### src/rtl/core_define.sv
// Shared LSU definitions: memory-op direction codes, legal access lengths,
// and the bus-controller state encoding.
package core_define;

  localparam logic [1:0] MEM_OP_NONE  = 2'd0;
  localparam logic [1:0] MEM_OP_LOAD  = 2'd1;
  localparam logic [1:0] MEM_OP_STORE = 2'd2;

  localparam logic [2:0] MEM_LEN_BYTE = 3'd1;
  localparam logic [2:0] MEM_LEN_HALF = 3'd2;
  localparam logic [2:0] MEM_LEN_WORD = 3'd4;

  typedef enum logic [2:0] {
    ST_IDLE  = 3'd0,
    ST_BEAT0 = 3'd1,
    ST_WAIT0 = 3'd2,
    ST_BEAT1 = 3'd3,
    ST_WAIT1 = 3'd4
  } lsu_state_e;

  function automatic logic mem_len_legal(input logic [2:0] len);
    return (len == MEM_LEN_BYTE) || (len == MEM_LEN_HALF) || (len == MEM_LEN_WORD);
  endfunction

endpackage

### src/rtl/core_ma_lsu_lane_gen.sv
// Byte-lane steering for one bus beat: byte enables and rotated write data.
// Beat 0 carries the low bytes shifted up to the address offset; beat 1
// carries whatever spilled past the word boundary.
module core_ma_lsu_lane_gen (
  input  logic [1:0]  off,
  input  logic [2:0]  len,
  input  logic [31:0] data,
  input  logic        beat,
  output logic [3:0]  byte_en,
  output logic [31:0] wdata
);

  logic [3:0] len_mask;
  logic [2:0] spill_sh;
  logic [5:0] sh_lo;
  logic [5:0] sh_hi;

  // Select the lane pattern for the requested beat
  always_comb begin
    // 4-bit arithmetic makes len=4 wrap to 4'hF naturally
    len_mask = (4'd1 << len) - 4'd1;
    spill_sh = 3'd4 - {1'b0, off};
    sh_lo    = {1'b0, off, 3'b000};
    sh_hi    = 6'd32 - sh_lo;
    if (beat) begin
      byte_en = len_mask >> spill_sh;
      wdata   = data >> sh_hi;
    end else begin
      byte_en = len_mask << off;
      wdata   = data << sh_lo;
    end
  end

endmodule

### src/rtl/core_ma_lsu_bus_ctrl.sv
// MA-stage load/store to Avalon-MM master bridge. Splits word-crossing
// accesses into two beats, one bus transaction outstanding at a time.
module core_ma_lsu_bus_ctrl
  import core_define::*;
(
  input  logic        clk,
  input  logic        rest,
  input  logic        mem_read,
  input  logic        mem_write,
  input  logic [31:0] mem_addr,
  input  logic [31:0] mem_write_data,
  input  logic [2:0]  mem_op_data_len,
  output logic        mem_busy,
  output logic        mem_done,
  output logic        mem_err,
  output logic [31:0] avl_m0_address,
  output logic        avl_m0_read,
  output logic        avl_m0_write,
  output logic [3:0]  avl_m0_byte_en,
  output logic [31:0] avl_m0_write_data,
  input  logic        avl_m0_waitrequest,
  input  logic        avl_m0_read_data_valid
);

  lsu_state_e  state_q, state_d;
  logic [1:0]  op_q, op_d;
  logic [1:0]  off_q, off_d;
  logic [2:0]  len_q, len_d;
  logic [31:0] data_q, data_d;
  logic        split_q, split_d;
  logic [31:0] addr_q, addr_d;
  logic        rd_q, rd_d;
  logic        wr_q, wr_d;
  logic [3:0]  be_q, be_d;
  logic [31:0] wdata_q, wdata_d;

  logic        req;
  logic        done_c;
  logic        err_c;
  logic        beat_done;
  logic        last_beat;
  logic [3:0]  span;
  logic [1:0]  lane_off;
  logic [2:0]  lane_len;
  logic [31:0] lane_data;
  logic        lane_beat;
  logic [3:0]  lane_be;
  logic [31:0] lane_wdata;

  assign req = mem_read | mem_write;

  // In IDLE the lanes are computed from the incoming request (beat 0);
  // afterwards only beat 1 is ever loaded, from the latched request.
  always_comb begin
    if (state_q == ST_IDLE) begin
      lane_off  = mem_addr[1:0];
      lane_len  = mem_op_data_len;
      lane_data = mem_write_data;
      lane_beat = 1'b0;
    end else begin
      lane_off  = off_q;
      lane_len  = len_q;
      lane_data = data_q;
      lane_beat = 1'b1;
    end
  end

  core_ma_lsu_lane_gen u_lane_gen (
    .off     (lane_off),
    .len     (lane_len),
    .data    (lane_data),
    .beat    (lane_beat),
    .byte_en (lane_be),
    .wdata   (lane_wdata)
  );

  // Next-state and next-bus-output computation
  always_comb begin
    state_d   = state_q;
    op_d      = op_q;
    off_d     = off_q;
    len_d     = len_q;
    data_d    = data_q;
    split_d   = split_q;
    addr_d    = addr_q;
    rd_d      = rd_q;
    wr_d      = wr_q;
    be_d      = be_q;
    wdata_d   = wdata_q;
    done_c    = 1'b0;
    err_c     = 1'b0;
    beat_done = 1'b0;
    span      = {2'b00, mem_addr[1:0]} + {1'b0, mem_op_data_len};
    last_beat = (state_q == ST_BEAT1) || (state_q == ST_WAIT1) || !split_q;

    case (state_q)
      ST_IDLE: begin
        if (req) begin
          if (!mem_len_legal(mem_op_data_len)) begin
            // Rejected in place: no bus traffic, stay idle
            done_c = 1'b1;
            err_c  = 1'b1;
          end else begin
            op_d    = mem_read ? MEM_OP_LOAD : MEM_OP_STORE;
            off_d   = mem_addr[1:0];
            len_d   = mem_op_data_len;
            data_d  = mem_write_data;
            split_d = (span > 4'd4);
            addr_d  = {mem_addr[31:2], 2'b00};
            rd_d    = mem_read;
            wr_d    = !mem_read;
            be_d    = lane_be;
            wdata_d = lane_wdata;
            state_d = ST_BEAT0;
          end
        end
      end
      ST_BEAT0, ST_BEAT1: begin
        if (!avl_m0_waitrequest) begin
          if (op_q == MEM_OP_LOAD) begin
            rd_d    = 1'b0;
            state_d = (state_q == ST_BEAT0) ? ST_WAIT0 : ST_WAIT1;
          end else begin
            beat_done = 1'b1;
          end
        end
      end
      ST_WAIT0, ST_WAIT1: begin
        if (avl_m0_read_data_valid) beat_done = 1'b1;
      end
      default: state_d = ST_IDLE;
    endcase

    if (beat_done) begin
      if (last_beat) begin
        done_c  = 1'b1;
        state_d = ST_IDLE;
        op_d    = MEM_OP_NONE;
        addr_d  = 32'd0;
        rd_d    = 1'b0;
        wr_d    = 1'b0;
        be_d    = 4'd0;
        wdata_d = 32'd0;
      end else begin
        state_d = ST_BEAT1;
        addr_d  = addr_q + 32'd4;
        rd_d    = (op_q == MEM_OP_LOAD);
        wr_d    = (op_q == MEM_OP_STORE);
        be_d    = lane_be;
        wdata_d = lane_wdata;
      end
    end
  end

  // State and registered bus outputs; reset aborts any in-flight access
  always_ff @(posedge clk or negedge rest) begin
    if (!rest) begin
      state_q <= ST_IDLE;
      op_q    <= MEM_OP_NONE;
      off_q   <= 2'd0;
      len_q   <= 3'd0;
      data_q  <= 32'd0;
      split_q <= 1'b0;
      addr_q  <= 32'd0;
      rd_q    <= 1'b0;
      wr_q    <= 1'b0;
      be_q    <= 4'd0;
      wdata_q <= 32'd0;
    end else begin
      state_q <= state_d;
      op_q    <= op_d;
      off_q   <= off_d;
      len_q   <= len_d;
      data_q  <= data_d;
      split_q <= split_d;
      addr_q  <= addr_d;
      rd_q    <= rd_d;
      wr_q    <= wr_d;
      be_q    <= be_d;
      wdata_q <= wdata_d;
    end
  end

  assign avl_m0_address    = addr_q;
  assign avl_m0_read       = rd_q;
  assign avl_m0_write      = wr_q;
  assign avl_m0_byte_en    = be_q;
  assign avl_m0_write_data = wdata_q;
  assign mem_done          = done_c & rest;
  assign mem_err           = err_c & rest;
  assign mem_busy          = ((state_q != ST_IDLE) || req) && !mem_done;

endmodule

### config.mk
export PLATFORM = ihp-sg13g2
export DESIGN_NAME = core_ma_lsu_bus_ctrl
export DESIGN_NICKNAME = d
export VERILOG_FILES = /design/src/rtl/core_define.sv /design/src/rtl/core_ma_lsu_lane_gen.sv /design/src/rtl/core_ma_lsu_bus_ctrl.sv
export SDC_FILE = /design/constraint.sdc
export NUM_CORES = 1
export LEC_CHECK = 0
export CAP_MARGIN = 10
export CORE_ASPECT_RATIO = 0.5
export CORE_UTILIZATION = 50
export DETAILED_ROUTE_END_ITERATION = 16
export DONT_BUFFER_PORTS = 1
export GPL_TIMING_DRIVEN = 0
export HOLD_SLACK_MARGIN = 0.12
export PLACE_DENSITY_LB_ADDON = 0.25
export REMOVE_ABC_BUFFERS = 1
export SLEW_MARGIN = 15
export SYNTH_ARGS = -nofsm -noshare
export SYNTH_HDL_FRONTEND = slang
export SYNTH_SLANG_ARGS = --single-unit
### constraint.sdc
create_clock -name clk -period 1.5 [get_ports clk]
set_clock_uncertainty 0.2 [all_clocks]
set_input_delay 0.15 -clock clk [delete_from_list [all_inputs] [get_ports clk]]
set_output_delay 0.15 -clock clk [all_outputs]
set_load 0.01 [all_outputs]
==> flow_summary.yaml, run 1 <==
status:
  status: "finished with violations"
  violations: "hold timing, fanout limit, setup timing"
final_layout:
  area_delta_synth_final_pct: 38.08
  fill_cells: 970
  stdcell_area_um2: 16160
  nets: 1024
  diodes: 0
  drive_above_1_share: 0.1609
  instances_no_fill: 951
worst_setup_path:
  reg2reg_depth: 12
  cp_slowest_stage_delay_ps: 200
  crit_path_start_kind: "register"
  r2r_end: "avl_m0_write_data[0]"
  required_ps: 1470
  regToRegStartpoint: "state_q[0]"
  path_cells: "nor2_2, nand2_2, buf_8, buf_16, nor3_2, buf_8, buf_1, buf_8, buf_8, and2_2, a221oi_1, inv_1"
  critPathMaxFanout: 8
  cp_slowest_cell: "dfrbpq_2"
  criticalPathCategory: "register to register"
  cpMostUsedCell: "buf_8"
  crit_family: "buffers and inverters"
  critPathBufInv: 7
  cp-end-kind: "register"
  crit_arrival_ps: 1710
  r2r_slack_ps: -240
grt:
  grt_usage: 0.1150
  antenna_found_initial: 0
  grt_pass1_wl_um: 47210
  grt_pass1_vias: 6210
  grt_max_degree: 114
  grt_remaining_overflow: 0
power_and_ir_drop:
  powerDensity_nw_per_um2: 921.5
  power_frac_comb: 0.396
  pwr-share-clk: 0.165
  leakagePower_nw: 585.2
  max-vdd-ir-drop_v: 0.02051
  internal_power_mw: 10.59
  p_sw_frac: 0.2886
  seq_power_share: 0.438
  switchingPower_mw: 4.297
routing:
  wl_metal4_um: 2851
  drt-initial-drc-count: 705
  wl_um: 32500
  drc: 0
  vias: 6720
  wl_metal2_um: 16900
  dr_wl_metal3_um: 12750
  post_drt_wl_per_cell_um: 34.17
  ant_nets: 0
  dr.pass1.iters: 4
  viasPerCell: 7.066
cts:
  path_clk_slew_ps: 30
  cts-root-buf: "buf_8"
  cts_tree: "done"
  htreeDepth: 4
  clockBufferDepth: 2
  clock-sinks: 110
  cts_buffers: 17
  clock_latency_ps: 300
timing:
  fin_ws_ps: -240.2
  drv_fanout: 1
  final_hold_viol_count: 110
  maxSlewViolCount: 0
  maxSlewHeadroom: 0.8113
  worstMarginPinSlew_ps: 473.1
  hold_ws_ps: -240.8
  setup_viol: 95
  max_clock_freq_ghz: 0.5746
  period_minus_slack_ps: 1740
  rsz0062_at_grt: "yes"
  min_period_over_period: 1.160
floorplanning:
  die_h_um: 143.2
  start_util: 0.5119
  coreArea_um2: 22860
  die_width_um: 251.4
  rows: 28
  tapCellCount: 0
  die_area_um2: 35990
  pin_count: 146
synth:
  syn_area_um2: 11700
  synth_cell_types: 32
  synth-xor-area-share: 0.002481
  synth_comb_area_leader: "simple AND/OR/NAND/NOR gates"
  synth-simple-area-share: 0.1856
  yosys_warnings: 1
  yosysSeqAreaShare: 0.4605
  syn_inst: 730
  synth_compound_area_frac: 0.1805
  syn_avg_cell_area_um2: 16.03
  synthMuxAreaShare: 0.1033
  synth_seq_cells: 110
placed_design:
  placed_cell_area_um2: 11530
  post-place-cells: 723
  dp_hpwl_um: 19800
  gp_congestion: 0.4838
  port-buffer-count: 0
job:
  drv_cap: 0
min_path:
  hold_class: "input pin to asynchronous set/reset pin"
power groups by stage:
stage	Sequential, mW	Clock (mW)	Combinational [mW]
after floorplan	6.28	0	2.44
after global placement	7.01	0	3.10
after detailed placement	6.53	0	3.35
after CTS	6.50	2.49	5.13
after global routing	6.64	2.59	6.34
final	6.53	2.46	5.90
Yosys cell counts:
| master | number | area share |
|---|---|---|
| dfrbpq_1 | 110 | 0.46 |
| o21ai_1 | 70 | 0.054 |
| a21oi_1 | 67 | 0.052 |
| nand2_1 | 59 | 0.037 |
| nor2_1 | 57 | 0.035 |
| mux2_1 | 54 | 0.084 |
| a22oi_1 | 42 | 0.039 |
| buf_1 | 33 | 0.020 |
| inv_1 | 33 | 0.015 |
| nor2b_1 | 30 | 0.023 |
| nor3_1 | 28 | 0.022 |
| buf_2 | 26 | 0.020 |
| nand3_1 | 24 | 0.019 |
| a221oi_1 | 18 | 0.022 |
| a21o_1 | 12 | 0.013 |
| and2_1 | 11 | 0.0085 |
| and3_1 | 6 | 0.0065 |
| mux4_1 | 6 | 0.020 |
| nand4_1 | 6 | 0.0056 |
| nand2b_1 | 5 | 0.0039 |
| or3_1 | 5 | 0.0054 |
| and4_1 | 4 | 0.0050 |
| buf_4 | 4 | 0.0050 |
| nor4_1 | 4 | 0.0037 |
| buf_8 | 3 | 0.0060 |
| nand3b_1 | 3 | 0.0033 |
| or2_1 | 3 | 0.0023 |
| and4_2 | 2 | 0.0028 |
| xor2_1 | 2 | 0.0025 |
| nor4_2 | 1 | 0.0019 |
| or4_1 | 1 | 0.0012 |
| tielo | 1 | 0.00062 |
cell usage in the layout (no fill, tap or decap), types with 34 or more instances in the layout:
cell type      synthesis  layout
buf_1                 33      86
dfrbpq_1             110      94
a21oi_1               67      59
nand2_1               59      46
a22oi_1               42      42
o21ai_1               70      70
nor2_1                57      52
dlygate4sd3_1          0     113
inv_1                 33      34
mux2_1                54      54
registers in the layout, indices dropped and copies added (netlist names):
name and count:
avl_m0_write_data 32, state_q 3, avl_m0_address 30, split_q 1, off_q 2, op_q 2, avl_m0_read 1, len_q 3
avl_m0_byte_en 4, data_q 31, avl_m0_write 1
routing by layer:
layer / vias up / share of wire / GRT usage
Metal3: 447 / 0.39 / 0.1623
Metal2: 3134 / 0.52 / 0.3079
Metal5: - / 0.000092 / 0
Metal1: 3137 / - / -
Metal4: 2 / 0.088 / 0.008253
area by class of cell:
| type | instances | area, µm² | area share |
|---|---|---|---|
| multi-input combinational | 520 | 5730 | 0.3546 |
| sequential | 110 | 5418 | 0.3353 |
| clock inverter | 2 | 10.89 | 0.0006737 |
| clock buffer | 17 | 749.3 | 0.04637 |
| tie | 2 | 14.52 | 0.0008983 |
| inverter | 33 | 185.1 | 0.01145 |
| timing repair buffer | 267 | 4052 | 0.2507 |
logic make-up after synthesis:
family | Yosys count
compound gates | 209
xor+xnor | 2
buf+inv | 99
flops | 110
mux | 60
other cells | 1
simple gates | 249
worst max-delay path by stage:
| stage | startpoint | to | slack (ps) | cells after the start |
|---|---|---|---|---|
| floorplan | state_q[2] | avl_m0_address[31] | -4410 | 6 |
| global placement | state_q[2] | avl_m0_address[31] | -7900 | 6 |
| detailed placement | state_q[2] | avl_m0_address[11] | -1490 | 14 |
| CTS | state_q[1] | mem_busy | -120 | 8 |
| global route | state_q[0] | avl_m0_write_data[0] | -310 | 12 |
| finish | state_q[0] | avl_m0_write_data[0] | -240 | 12 |
what timing repair did:
item,CTS,global route
setup buffers,63,34
endpoints found under the setup margin,110,104
resized for setup,155,60
pin swaps,36,34
hold buffers,113,1
hold endpoints to repair,220,112
metrics by stage:
| stage | TNS, ps | utilization | total power, mW | setup WS, ps |
|---|---|---|---|---|
| final | -10580 | 0.7068 | 14.89 | -240.2 |
| after global routing | -17430 | 0.7068 | 15.58 | -307.1 |
| after CTS | -4222 | 0.6776 | 14.12 | -120.8 |
| after detailed placement | -107460 | 0.5042 | 9.878 | -1488 |
| after global placement | -661830 | 0.4858 | 10.11 | -7904 |
| after floorplan | -368150 | - | 8.728 | -4414 |
(Power assumes the default switching activity.)
==> inputs of run 2 (changes only) <==
--- a/config.mk
+++ b/config.mk
@@ -5,6 +5,7 @@
 export SDC_FILE = /design/constraint.sdc
 export NUM_CORES = 1
 export LEC_CHECK = 0
+export ABC_AREA = 1
 export CAP_MARGIN = 10
 export CORE_ASPECT_RATIO = 0.5
 export CORE_UTILIZATION = 50
==> run 2 against run 1 <==
  * The flow still finishes with violations (hold timing, fanout limit, setup timing)
  * Via count is 13% higher
  * Worst setup slack worse by 900 ps
  * Maximum frequency is 34% lower
  * Final area is 11% higher
  * Hold slack worse by 4.5 ps
  * Count of clock-buffer cells in the layout stayed put
  * Critical path type unchanged
==> flow_summary.yaml, run 2 <==
status:
  status: "finished with violations"
  violations: "hold timing, fanout limit, setup timing"
timing:
  period_minus_slack_ps: 2636
  final_hold_viol_count: 111
  maxSlewViolCount: 0
  fin_ws_ps: -1136
  hold_ws_ps: -245.2
  rsz0062_at_grt: "yes"
  min_period_over_period: 1.758
  setup_viol: 108
  drv_fanout: 1
  maxSlewHeadroom: 0.8494
  worstMarginPinSlew_ps: 377.6
  max_clock_freq_ghz: 0.3793
final_layout:
  multi_input_comb_area_um2: 5706
  register_area_um2: 5450
  final_cell_mix: "dfrbpq_1, dlygate4sd3_1, inv_1"
  nets: 1209
  drive_above_1_share: 0.2546
  instances_no_fill: 1135
  area_delta_synth_final_pct: 54.82
  diodes: 0
  fill_cells: 774
  fin_util: 0.7895
synth:
  synthTopCellsByArea: "dfrbpq_1, a21oi_1, nor2_1"
  syn_avg_cell_area_um2: 13.33
  synth-main-ff-cell: "dfrbpq_1"
  syn_area_um2: 11610
  yosysSeqAreaShare: 0.4686
  yosys_warnings: 1
  synth_seq_cells: 111
  syn_inst: 871
  yosysTopAreaCell: "dfrbpq_1"
  synth_cell_types: 26
  yosysMostFrequentCell: "nor2_1"
  synth_top_area_share: 0.4686
  synth_common_cells: "nor2_1, a21oi_1, inv_1, dfrbpq_1, nand2_1"
grt:
  grt_max_degree: 114
  busiest_layer: "Metal2"
  metal2_usage: 0.3099
  grt_usage: 0.1150
  antenna_found_initial: 0
  gr-usage-metal4: 0.005421
  gr-usage-metal3: 0.1632
  grt_remaining_overflow: 0
  grt_pass1_wl_um: 47540
  grt_pass1_vias: 6906
cts:
  htreeDepth: 4
  clock_latency_ps: 300
  clock-sinks: 111
  cts-root-buf: "buf_8"
  clockBufferDepth: 2
  cts_buffers: 17
  cts_tree: "done"
  path_clk_slew_ps: 30
min_path:
  hold_class: "input pin to asynchronous set/reset pin"
floorplanning:
  start_util: 0.5100
  die_area_um2: 35750
  rows: 28
  pin_count: 146
  coreArea_um2: 22760
  tapCellCount: 0
  die_h_um: 142.7
  die_width_um: 250.5
power_and_ir_drop:
  p_total_mw: 19.77
  leakagePower_nw: 523.8
  max-vdd-ir-drop_v: 0.01429
  powerDensity_nw_per_um2: 1100
job:
  drv_cap: 0
worst_setup_path:
  cp-end-kind: "register"
  criticalPathCategory: "register to register"
  crit_arrival_ps: 2610
  critPathMaxFanout: 3
  required_ps: 1470
  crit_path_start_kind: "register"
routing:
  dr.pass1.iters: 5
  post_drt_wl_per_cell_um: 30.90
  drc: 0
  drt-initial-drc-count: 853
  viasPerCell: 6.711
  wl_um: 35070
  vias: 7617
  ant_nets: 0
placed_design:
  port-buffer-count: 0
  post-place-cells: 904
  dp_hpwl_um: 20610
  gp_congestion: 0.4656
run 2: power by group:
part	internal (mW)	switching, mW	total, mW
sequential	5.88	0.799	6.68
clock	1.60	0.903	2.50
combinational	5.39	5.20	10.6
total	12.9	6.91	19.8
run 2: timing repair:
| item | in CTS | in global routing |
|---|---|---|
| pin swaps | 25 | 71 |
| resized for setup | 234 | 191 |
| endpoints found under the hold margin | 220 | 120 |
| setup endpoints to repair | 114 | 113 |
| hold buffers | 99 | 8 |
| setup buffers | 69 | 87 |
run 2: cells by family (layout without fill, tap and decap cells):
group                     count (synthesis)  in the layout  share of synthesized area
DFF                                     111            111                     0.4686
and+or+nand+nor                         306            306                     0.2072
muxes                                     2              2                   0.003127
AOI/OAI and AO/OA                       279            279                     0.2294
xor gates and xnor gates                  1              1                   0.001251
buffers and inverters                   171            434                    0.08990
other                                     1              2                  0.0006254
run 2: cell type report:
class / instances / share of cell area
Inverter: 120 / 0.04241
Sequential cell: 111 / 0.3033
Multi-Input combinational cell: 588 / 0.3175
Clock inverter: 1 / 0.0003029
Clock buffer: 17 / 0.04170
Timing Repair Buffer: 296 / 0.2939
Tie cell: 2 / 0.0008078
run 2: worst paths after layout:
| kind | slack (ps) | start | cells after the start | endpoint |
|---|---|---|---|---|
| min | -250 | rest | 0 | avl_m0_address[15] |
| min in group clk | 80 | mem_write | 5 | split_q |
| max in group asynchronous | 1240 | rest | 0 | off_q[1] |
| max reg2reg | -1140 | avl_m0_address[3] | 19 | avl_m0_address[29] |
| min reg2reg | 120 | data_q[29] | 2 | data_q[29] |
| max | -1140 | avl_m0_address[3] | 19 | avl_m0_address[29] |
run 2: routing by layer:
layer   share of wire  vias to the layer above  routed length (µm)
Metal1              -                     3490                   -
Metal2           0.51                     3555               17770
Metal3           0.38                      548               13380
Metal4           0.11                       24                3757
Metal5         0.0048                        -                 169
run 2: per-stage QoR:
step | area (µm²) | hold WS, ps | worst slack, ps | TNS, ps
2_1_floorplan | 11230 | 47.01 | -4524 | -378260
3_3_place_gp | 11230 | 58.26 | -7656 | -637040
3_5_place_dp | 11830 | 71.90 | -2007 | -135170
4_1_cts | 16050 | -243.3 | -1156 | -37980
5_1_grt | 17970 | -231.1 | -1319 | -53970
6_report | 17970 | -245.2 | -1136 | -43390
run 2: critical path, cell delays in order, from the launching register on:
cell and delay, ps:
dfrbpq_2 220, nand2_2 80, nor3_2 120, nand4_1 110, buf_2 110, nor3_2 110
nand4_1 180, nor3_2 130, nand4_1 150, buf_1 110, nor3_2 90, nand3_1 160
nor3_2 160, nand3_1 150, buf_2 120, inv_2 40, nand2b_1 70, nand2_1 40
nand3b_1 80, a22oi_1 80
==> inputs of run 3 (changes only) <==
==> constraint.sdc (replaced) <==
create_clock -name clk -period 1.5 [get_ports clk]
set_clock_uncertainty 0.2 [all_clocks]
set_input_delay 0.3 -clock clk [delete_from_list [all_inputs] [get_ports clk]]
set_output_delay 0.3 -clock clk [all_outputs]
set_load 0.01 [all_outputs]
==> run 3 against run 2 <==
  * The flow still finishes with violations (hold timing, fanout limit, setup timing)
  * Worst setup slack worse by 84 ps
  * Cell count grew 0.62%
  * Routed wire length up 8.2%
  * Via count up 4.2%
  * Total power increased by 4.9%
  * Register-to-register slack worse by 80 ps
  * Largest cell class is now buffers
  * Critical path depth decreased by 1
  * Final area up 2.6%
==> flow_summary.yaml, run 3 (synthesized netlist as in run 2, its figures left out) <==
power_and_ir_drop:
  powerDensity_nw_per_um2: 1125
  leakagePower_nw: 509.6
  max-vdd-ir-drop_v: 0.01917
worst_setup_path:
  critPathMaxFanout: 3
  required_ps: 1470
  cp-end-kind: "register"
  crit_path_start_kind: "register"
  criticalPathCategory: "register to register"
  crit_arrival_ps: 2690
timing:
  max_clock_freq_ghz: 0.3675
  drv_fanout: 1
  min_period_over_period: 1.814
  setup_viol: 114
  worstMarginPinSlew_ps: 378.8
  fin_ws_ps: -1221
  fin_tns_setup_ps: -55640
  final_hold_viol_count: 111
  hold_ws_ps: -97.40
  rsz0062_at_grt: "yes"
  period_minus_slack_ps: 2721
  maxSlewHeadroom: 0.8489
  maxSlewViolCount: 0
final_layout:
  final_cell_mix: "dlygate4sd3_1, dfrbpq_1, inv_1"
  diodes: 0
  mostFrequentLayoutCell: "dlygate4sd3_1"
  nets: 1216
  area_delta_synth_final_pct: 58.79
  fin_util: 0.8098
  drive_above_1_share: 0.2644
floorplanning:
  die_area_um2: 35750
  start_util: 0.5100
  tapCellCount: 0
  rows: 28
  die_width_um: 250.5
  pin_count: 146
  coreArea_um2: 22760
  die_h_um: 142.7
routing:
  drt-initial-drc-count: 1015
  drc: 0
  wl_metal2_um: 19140
  viasPerCell: 6.948
  dr.pass1.iters: 5
  vias: 7935
  post_drt_wl_per_cell_um: 33.24
  wl_um: 37960
  ant_nets: 0
  wl_metal4_um: 4882
  dr_wl_metal3_um: 13890
cts:
  path_clk_slew_ps: 30
  clock_latency_ps: 300
  cts-root-buf: "buf_8"
  clock-sinks: 111
  clockBufferDepth: 2
  cts_tree: "done"
  cts_buffers: 17
  htreeDepth: 4
grt:
  grt_pass1_vias: 6994
  grt_pass1_wl_um: 48690
  grt_remaining_overflow: 0
  grt_usage: 0.1184
  grt_max_degree: 114
  antenna_found_initial: 0
placed_design:
  port-buffer-count: 0
  dp_hpwl_um: 20610
  gp_congestion: 0.4656
status:
  status: "finished with violations"
  violations: "hold timing, fanout limit, setup timing"
job:
  drv_cap: 0
min_path:
  hold_class: "input pin to asynchronous set/reset pin"
-- run 3: cell count changes in the layout (fill, tap and decap cells not counted), sizes merged --
cell | previous run | this run
buf | 208 | 212
dlygate4sd3 | 104 | 107
dlygate4sd2 | 1 | 0
dlygate4sd1 | 0 | 1
-- run 3: what timing repair did --
item / CTS / global route
setup endpoints to repair: 114 / 114
setup buffers: 73 / 90
pin swaps: 29 / 73
resized for setup: 243 / 236
hold buffers: 107 / 1
endpoints found under the hold margin: 194 / 63
-- run 3: worst max-delay path, stage by stage (launching register included) --
cell and delay, ps:
dfrbpq_2 220, nand2_2 80, nor3_2 120, nand4_1 210
nor3_2 170, nand4_1 200, nor3_2 130, nand4_1 140
buf_1 120, nor3_2 100, nand3_1 140, nor3_2 150
nand3_1 150, buf_2 120, inv_2 40, nand2b_1 70
nand2_1 50, nand3b_1 90, a22oi_1 90
-- run 3: per-stage QoR --
step / setup WS (ps) / power (mW) / instances / hold WS (ps) / area (µm²)
floorplan: -4524 / 10.58 / 821 / 78.65 / 11230
global placement: -7656 / 10.93 / 821 / 91.61 / 11230
detailed placement: -2007 / 12.10 / 904 / 93.71 / 11830
CTS: -1156 / 17.60 / 1098 / -93.32 / 16380
global route: -1403 / 21.61 / 1142 / -82.15 / 18430
finish: -1221 / 20.74 / 1142 / -97.40 / 18430
-- run 3: report_power, final --
group | total, mW | switching (mW) | internal [mW]
registers | 6.69 | 0.815 | 5.88
clock network | 2.50 | 0.895 | 1.60
logic | 11.5 | 5.58 | 5.96
-- run 3: worst paths after layout --
path                            slack [ps]  cells after the start                 end         startpoint
worst max-delay path                 -1220                     18  avl_m0_address[29]  avl_m0_address[3]
max in group asynchronous             1110                      0           data_q[9]               rest
min in group clk                       120                      2           data_q[5]          data_q[5]
worst max register to register       -1220                     18  avl_m0_address[29]  avl_m0_address[3]
worst min register to register         120                      2           data_q[5]          data_q[5]
worst min-delay path                  -100                      0  avl_m0_address[15]               rest
-- run 3: layout make-up --
type	instances	area (µm²)
Timing Repair Buffer	303	5735
Multi-Input combinational cell	588	5715
Sequential cell	111	5450
Fill cell	736	4329
Inverter	120	760.2
Clock buffer	17	749.3
Tie cell	2	14.52
Clock inverter	1	5.443
-- run 3: per-layer routing --
metal / global-route usage / part of all wire / vias to the layer above
Metal5: 0 / 0.0015 / -
Metal4: 0.008699 / 0.13 / 10
Metal3: 0.1615 / 0.37 / 663
Metal2: 0.3241 / 0.50 / 3743
Metal1: - / - / 3519
